[src/rtl/adder_pkg.sv]
// Shared types and elaboration helpers for the pipelined carry-lookahead adder.
package adder_pkg;

  typedef enum logic {
    OP_ADD = 1'b0,
    OP_SUB = 1'b1
  } add_op_e;

  function automatic bit cla_width_ok(input int width, input int block);
    return (block >= 1) && (block <= 8) && (width >= block) && ((width % block) == 0);
  endfunction

endpackage

[src/rtl/cla_block.sv]
// Combinational BLOCK-bit carry-lookahead slice; c_msb is the carry into the top bit.
module cla_block #(
  parameter int BLOCK = 4
) (
  input  logic [BLOCK-1:0] a,
  input  logic [BLOCK-1:0] b,
  input  logic             ci,
  output logic [BLOCK-1:0] s,
  output logic             co,
  output logic             c_msb
);

  logic [BLOCK-1:0] g;
  logic [BLOCK-1:0] p;
  logic [BLOCK:0]   c;
  logic             acc;
  logic             pp;

  assign g = a & b;
  assign p = a ^ b;

  // Each carry is a flat sum of products over the block, not a ripple chain.
  always_comb begin
    c    = '0;
    acc  = 1'b0;
    pp   = 1'b0;
    c[0] = ci;
    for (int i = 0; i < BLOCK; i++) begin
      acc = g[i];
      pp  = p[i];
      for (int j = i - 1; j >= 0; j--) begin
        acc = acc | (pp & g[j]);
        pp  = pp & p[j];
      end
      c[i+1] = acc | (pp & ci);
    end
  end

  assign s     = p ^ c[BLOCK-1:0];
  assign co    = c[BLOCK];
  assign c_msb = c[BLOCK-1];

endmodule

[src/rtl/pipelined_cla_adder.sv]
// Pipelined CLA adder/subtractor, one lookahead block per stage; result NBLK cycles after capture.
// Global stall: all stages advance only when the output register is empty or being taken.
module pipelined_cla_adder
  import adder_pkg::*;
#(
  parameter int WIDTH = 16,
  parameter int BLOCK = 4
) (
  input  logic             clk,
  input  logic             reset,
  input  logic             in_valid,
  output logic             in_ready,
  input  logic [WIDTH-1:0] a,
  input  logic [WIDTH-1:0] b,
  input  logic             cin,
  input  logic             op,
  output logic             out_valid,
  input  logic             out_ready,
  output logic [WIDTH-1:0] sum,
  output logic             cout,
  output logic             ovf
);

  localparam int NBLK = WIDTH / BLOCK;

  if (!cla_width_ok(WIDTH, BLOCK)) begin : g_param_check
    $error("pipelined_cla_adder: WIDTH must be a multiple of BLOCK and BLOCK must be 1..8");
  end

  logic en;
  logic accept;

  assign en       = !out_valid || out_ready;
  assign in_ready = en && !reset;
  assign accept   = in_valid && in_ready;

  for (genvar k = 0; k < NBLK; k++) begin : g_stg
    // r_q: resolved sum bits below block k, still-pending A bits from block k up.
    localparam int HI = WIDTH - k * BLOCK;

    logic             vld_q;
    logic [WIDTH-1:0] r_q;
    logic [HI-1:0]    b_q;
    logic             c_q;
    logic [BLOCK-1:0] bs;
    logic             co;
    logic             cm;
    logic [WIDTH-1:0] r_nxt;

    cla_block #(.BLOCK(BLOCK)) u_cla (
      .a    (r_q[k*BLOCK +: BLOCK]),
      .b    (b_q[BLOCK-1:0]),
      .ci   (c_q),
      .s    (bs),
      .co   (co),
      .c_msb(cm)
    );

    always_comb begin
      r_nxt                  = r_q;
      r_nxt[k*BLOCK +: BLOCK] = bs;
    end

    if (k < NBLK - 1) begin : g_mid
      logic cm_unused;
      assign cm_unused = cm;
    end

    if (k == 0) begin : g_head
      always_ff @(posedge clk or posedge reset) begin
        if (reset) begin
          vld_q <= 1'b0;
          r_q   <= '0;
          b_q   <= '0;
          c_q   <= 1'b0;
        end else if (en) begin
          vld_q <= accept;
          r_q   <= a;
          b_q   <= (op == OP_SUB) ? ~b : b;
          c_q   <= (op == OP_SUB) ? 1'b1 : cin;
        end
      end
    end else begin : g_body
      always_ff @(posedge clk or posedge reset) begin
        if (reset) begin
          vld_q <= 1'b0;
          r_q   <= '0;
          b_q   <= '0;
          c_q   <= 1'b0;
        end else if (en) begin
          vld_q <= g_stg[k-1].vld_q;
          r_q   <= g_stg[k-1].r_nxt;
          b_q   <= g_stg[k-1].b_q[HI+BLOCK-1:BLOCK];
          c_q   <= g_stg[k-1].co;
        end
      end
    end
  end

  always_ff @(posedge clk or posedge reset) begin
    if (reset) begin
      out_valid <= 1'b0;
      sum       <= '0;
      cout      <= 1'b0;
      ovf       <= 1'b0;
    end else if (en) begin
      out_valid <= g_stg[NBLK-1].vld_q;
      sum       <= g_stg[NBLK-1].r_nxt;
      cout      <= g_stg[NBLK-1].co;
      ovf       <= g_stg[NBLK-1].co ^ g_stg[NBLK-1].cm;
    end
  end

endmodule

[config.mk]
export PLATFORM = asap7
export DESIGN_NAME = pipelined_cla_adder
export DESIGN_NICKNAME = d
export VERILOG_FILES = /design/src/rtl/adder_pkg.sv /design/src/rtl/cla_block.sv /design/src/rtl/pipelined_cla_adder.sv
export SDC_FILE = /design/constraint.sdc
export NUM_CORES = 1
export LEC_CHECK = 0
export ABC_AREA = 1
export BUFFER_PORTS_ARGS = -buffer_cell BUFx2_ASAP7_75t_R
export CAP_MARGIN = 20
export CORE_MARGIN = 1.5
export CORE_UTILIZATION = 60
export CORNER = BC
export DETAILED_ROUTE_END_ITERATION = 10
export PLACE_DENSITY_LB_ADDON = 0.15
export RECOVER_POWER = 25
export SLEW_MARGIN = 0
export SYNTH_ARGS = -nofsm -noshare
export SYNTH_HDL_FRONTEND = slang
export SYNTH_HIERARCHICAL = 1
export SYNTH_MINIMUM_KEEP_SIZE = 0
export SYNTH_SLANG_ARGS = --single-unit
[constraint.sdc]
# times in ps, capacitances in fF
create_clock -name clk -period 660 [get_ports clk]
set_clock_uncertainty 5 [all_clocks]
set_input_delay 33 -clock clk [delete_from_list [all_inputs] [get_ports clk]]
set_output_delay 33 -clock clk [all_outputs]
set_load 2 [all_outputs]
==> results.cfg, run 1 <==
[sta]
rsz0062_at_grt = no
setup_violations = 0
hold_ws_ps = 4.48
setup_tns_ps = 0
fin_crit_sh_pct = 47.3
tightestPinTransition_ps = 213
setup_slack_ps = 348
hold_viol = 0
max_freq_mhz = 3200
slew_violations = 0
slew_headroom_pct = 33.3
finalCriticalPeriod_ps = 312

[logic_synthesis]
syn_avg_cell_area_um2 = 0.153
yosysSeqAreaShare_pct = 50.2
syn_area_um2 = 98.9
yosys_register_bits = 131
synthCells = 646
synth_cell_types = 21
yosys_warnings = 36

[setup_path]
rr_endpoint = g_stg[1].r_q[13]$_DFFE_PP0P_
max_stage_delay_ps = 71
setup.worst_path.end_class = flop
cp_top_family = buffers and inverters
crit_buf_inv = 3
critPathMaxFanout = 102
crit_type = in2reg
crit_chain = BUFx2 -> NOR2x2 -> BUFx6f -> BUFx6f -> NAND2x1 -> OAI21x1
critPathLaunch = out_ready
cpMostUsedCell = BUFx6f
cp.required_ps = 703
critical_path_arrival_ps = 355
ff2ff_setup_slack_ps = 361
worstSetupStartpointType = input port
ff2ff_path_depth = 5
cp_slowest_cell = BUFx2
timing.rr.start = out_valid$_DFFE_PP0P_

[cells_and_area]
utilization_pct = 74.4
antennaDiodeCount = 0
syn2layout_area_growth_pct = 22.1
final_area_um2 = 121
multi_input_area_um2 = 41.0
drive_above_1_share_pct = 24.4
stdcell_count = 1019
final_nets = 958
nFillCells = 818
area.sequential_um2 = 49.7

[routing]
drc = 0
vias = 6097
drtPass1Iterations = 4
drt-total-wl_um = 1640
m2_length_um = 587
drt_iter0_drc = 129
viasPerCell = 5.98
wl_per_cell_um = 1.61
drtAntennaViolNets = 0
route.m3.wl_um = 885
wl_m4_um = 123

[placed_design]
hpwl_um = 1060
gp_congestion = 0.524
dp_cells = 897
port_buffers = 57
dpl_cell_area_um2 = 109
dp_slack_ps = 323

[global_routing]
grt_first_pass_wirelength_um = 2810
grt_overflow = 0
grt_pass1_vias = 5903
grt_use_total_pct = 8.64
grt_max_degree = 103

[run_status]
status = completed

[die]
dieArea_um2 = 251
die_h_um = 15.8
rows = 47
coreArea_um2 = 162
start_util_pct = 60.9
dieWidth_um = 15.8
ios = 58

[power]
pwr-share-comb_pct = 45.4
total_power_mw = 1.63
p_sw_share_pct = 40.5
p_sw_mw = 0.659
p_leak_nw = 55.0
p_per_area_nw_per_um2 = 13500
seq_power_share_pct = 35.1
p_int_mw = 0.967
ir_worst_vdd_v = 0.00468
pwr-share-clk_pct = 19.5

[clock_network]
cts_tree = built
cts_sinks = 131
clk_pin_slew_ps = 11
numCtsBuffers = 17
cts_resized = 0
cts_root_buffer = BUFx4
cts_max_path_buffers = 2
post-cts-setup-buffer-count = 0
h-tree-depth = 4
insertion_delay_ps = 61

[hold_path]
hp-class = in2reg
whs_path_depth = 5
min-delay-start = a[11]
hold_path_end = g_stg[0].r_q[11]$_DFFE_PP0P_

[job]
drv_cap = 0
[worst max-delay path by stage]
stage	end	depth (start not counted)	slack, ps
3_3_place_gp	g_stg[1].r_q[12]$_DFFE_PP0P_	6	328
5_1_grt	g_stg[1].r_q[13]$_DFFE_PP0P_	6	359
6_report	g_stg[1].r_q[13]$_DFFE_PP0P_	6	348
3_5_place_dp	g_stg[1].r_q[13]$_DFFE_PP0P_	6	323
4_1_cts	g_stg[1].r_q[13]$_DFFE_PP0P_	6	380
2_1_floorplan	in_ready	3	240
[cell families after synthesis]
kind of cell	count (synthesis)	share of synthesized area [%]
AO/OA/AOI/OAI	183	21.8
XOR/XNOR	33	5.53
adder cells (fa/ha/maj)	12	2.18
buffers and inverters	157	8.34
flip-flops	131	50.2
other	1	0.0442
AND/OR/NAND/NOR	129	11.9
[registers in the layout, summed over array words and instances (netlist names)]
signal	count
cout	1
g_stg.b_q	40
g_stg.c_q	4
g_stg.r_q	64
g_stg.vld_q	4
out_valid	1
ovf	1
sum	16
[cell type report]
cell class	count	area share [%]
flip-flops and latches	131	41.1
repair buffers	151	9.26
tie cells	131	4.74
inverters	123	4.47
clock buffers	21	3.51
well taps	94	2.27
clock inverters	11	0.736
multi-input cells	357	33.9
[layer usage]
layer / share of wire [%] / vias to the layer above / track usage [%]
M3: 54 / 275 / 18.1
M7: 0 / - / 0
M6: 0 / 0 / 0
M2: 36 / 3418 / 19.2
M4: 7.5 / 51 / 2.31
M1: - / 2353 / -
M5: 2.8 / 0 / 2.56
[Yosys cell counts]
cell type      n  area (µm²)
AOI211x1       4       0.700
XOR2x1        12        2.10
DFFASRHQNx1  131        49.7
MAJx2          4       0.525
BUFx4f         5       0.583
INVx1        122        5.34
AOI21x1        8       0.933
AND2x2        12        1.05
XNOR2x2       17        2.73
XOR2x2         4       0.642
INVx2          1      0.0583
OR2x4          4       0.467
TIEHIx1        1      0.0437
BUFx3         11       0.962
NOR2x2         1       0.146
NOR2x1         9       0.787
NAND2x1       99        8.66
OAI21x1      171        19.9
BUFx2         18        1.31
NAND3x1        4       0.642
FAx1           8        1.63
[worst min-delay path: stages]
cell     delay [ps]
BUFx2            11
BUFx2            12
BUFx2            13
OAI21x1           6
OAI21x1           6
[power by group through the flow]
| stage | clock network, mW | logic, mW | registers (mW) |
|---|---|---|---|
| floorplan | 0 | 0.645 | 0.569 |
| global placement | 0 | 0.710 | 0.576 |
| detailed placement | 0 | 0.720 | 0.578 |
| CTS | 0.319 | 0.738 | 0.572 |
| global route | 0.329 | 0.779 | 0.579 |
| finish | 0.317 | 0.738 | 0.571 |
[timing repair]
action | in CTS | in global routing
endpoints found under the hold margin | 34 | 18
hold buffers | 83 | 6
endpoints found under the setup margin | 0 | 0
[layout by cell type, fill, tap and decap left out, types with 2 or more instances in the layout]
master	n
OAI21x1	171
BUFx2	147
DFFASRHQNx1	131
TIEHIx1	131
INVx1	122
NAND2x1	99
XNOR2x2	17
BUFx10	16
XOR2x1	12
AND2x2	12
NOR2x1	9
INVx3	8
AOI21x1	8
FAx1	8
XOR2x2	4
OR2x4	4
AOI211x1	4
MAJx2	4
NAND3x1	4
INVx5	3
BUFx12	3
BUFx6f	2
BUFx3	2
Power figures use the tool's default switching activity.
==> inputs of run 2 (changes only) <==
==> constraint.sdc (replaced) <==
# times in ps, capacitances in fF
create_clock -name clk -period 328 [get_ports clk]
set_clock_uncertainty 5 [all_clocks]
set_input_delay 16.4 -clock clk [delete_from_list [all_inputs] [get_ports clk]]
set_output_delay 16.4 -clock clk [all_outputs]
set_load 2 [all_outputs]
==> results.cfg, run 2 (synthesis gave the netlist of run 1 again) <==
[die]
die_h_um = 15.8
dieArea_um2 = 251
rows = 47
coreArea_um2 = 162
dieWidth_um = 15.8
start_util_pct = 60.9
ios = 58

[clock_network]
clk_pin_slew_ps = 11
numCtsBuffers = 17
cts_root_buffer = BUFx4
h-tree-depth = 4
cts_max_path_buffers = 2
cts_sinks = 131
insertion_delay_ps = 62
post-cts-setup-buffer-count = 0
cts_tree = built

[cells_and_area]
utilization_pct = 76.1
final_nets = 992
drive_above_1_share_pct = 27.0
largest_registers = g_stg.r_q: 64 flops, g_stg.b_q: 40 flops, sum: 16 flops
antennaDiodeCount = 0
syn2layout_area_growth_pct = 24.9
largest_register = g_stg.r_q
largest_reg_flops = 64
final_cell_mix = BUFx2 (186), OAI21x1 (171), DFFASRHQNx1 (131), TIEHIx1 (131), INVx1 (122)
final_common_cell = BUFx2

[power]
p_sw_share_pct = 39.0
p_int_mw = 2.04
ir_worst_vdd_v = 0.0101
p_leak_nw = 56.8
p_sw_mw = 1.30
pwr-share-clk_pct = 20.1
p_per_area_nw_per_um2 = 27000
seq_power_share_pct = 34.6
pwr-share-comb_pct = 45.2

[placed_design]
port_buffers = 57
hpwl_um = 1060
gp_congestion = 0.517

[setup_path]
critical_path_arrival_ps = 214
crit_type = reg2out
setup.worst_path.end_class = output port
worstSetupStartpointType = flop
cp.required_ps = 307
critPathMaxFanout = 38

[global_routing]
gr-usage-m2_pct = 19.0
grt_first_pass_wirelength_um = 2900
grt_use_m3_pct = 19.1
busiest_layer = M3
grt_use_total_pct = 8.92
grt_overflow = 0
grt_max_degree = 98
gr-usage-m4_pct = 2.77
grt_pass1_vias = 6301

[sta]
rsz0062_at_grt = no
fin_crit_sh_pct = 71.9
max_freq_mhz = 4240
setup_tns_ps = 0
hold_viol = 0
finalCriticalPeriod_ps = 236
slew_headroom_pct = 4.54
slew_violations = 0
tightestPinTransition_ps = 305
setup_violations = 0

[routing]
drt_iter0_drc = 149
wl_per_cell_um = 1.58
vias = 6235
drc = 0
drt-total-wl_um = 1660
drtPass1Iterations = 4
drtAntennaViolNets = 0
viasPerCell = 5.93

[job]
drv_cap = 0

[hold_path]
hp-class = in2reg

[run_status]
status = completed
run 2: metrics by stage:
step                      instance area, µm²  worst slack [ps]  hold slack [ps]  total power, mW  std cells
after floorplan                          105              97.4             9.43             2.44        776
after global routing                     124              71.3             2.82             3.46       1052
after CTS                                124              79.4             2.78             3.34       1052
after global placement                   109               145             22.3             2.58        898
final                                    124              92.2             5.64             3.34       1052
after detailed placement                 109               144             22.5             2.60        898
run 2: timing repair:
item	in CTS	in global routing
endpoints found under the hold margin	73	0
endpoints found under the setup margin	0	0
hold buffers	123	0
resized for setup	0	0
run 2: power by group through the flow:
| stage | Sequential, mW | Clock, mW | Combinational (mW) |
|---|---|---|---|
| 5_1_grt | 1.17 | 0.697 | 1.59 |
| 3_5_place_dp | 1.17 | 0 | 1.44 |
| 4_1_cts | 1.16 | 0.676 | 1.51 |
| 3_3_place_gp | 1.16 | 0 | 1.42 |
| 6_report | 1.16 | 0.672 | 1.51 |
| 2_1_floorplan | 1.14 | 0 | 1.30 |
run 2: final cells by class:
cell class | count | area [µm²]
tie | 131 | 5.73
multi-input combinational | 357 | 41.0
clock buffer | 30 | 5.37
clock inverter | 1 | 0.0729
tap | 94 | 2.74
fill | 759 | 38.8
timing repair buffer | 185 | 13.7
inverter | 123 | 5.39
sequential | 131 | 49.7
run 2: worst paths after layout:
kind | start | to | slack, ps | cells after the start
min | b[7] | g_stg[0].b_q[7]$_DFFE_PP0P_ | 6 | 6
min reg2reg | g_stg[0].b_q[14]$_DFFE_PP0P_ | g_stg[1].b_q[10]$_DFFE_PP0P_ | 29 | 1
max in group asynchronous | reset | g_stg[0].b_q[1]$_DFFE_PP0P_ | 187 | 5
min in group asynchronous | reset | g_stg[3].r_q[15]$_DFFE_PP0P_ | 20 | 5
max reg2reg | out_valid$_DFFE_PP0P_ | g_stg[2].r_q[11]$_DFFE_PP0P_ | 95 | 4
max | out_valid$_DFFE_PP0P_ | in_ready | 92 | 4
run 2: worst max-delay path, cell delays in order, from the launching register on:
cell,delay [ps]
DFFASRHQNx1,48
BUFx3,47
OAI21x1,31
INVx1,9
BUFx2,17
run 2: layer usage:
layer | wire length [µm] | part of all wire (%) | vias up
M1 | - | - | 2421
M6 | 0 | 0 | 0
M7 | 0 | 0 | -
M4 | 129 | 7.8 | 44
M2 | 568 | 34 | 3489
M5 | 47 | 2.8 | 0
M3 | 915 | 55 | 281
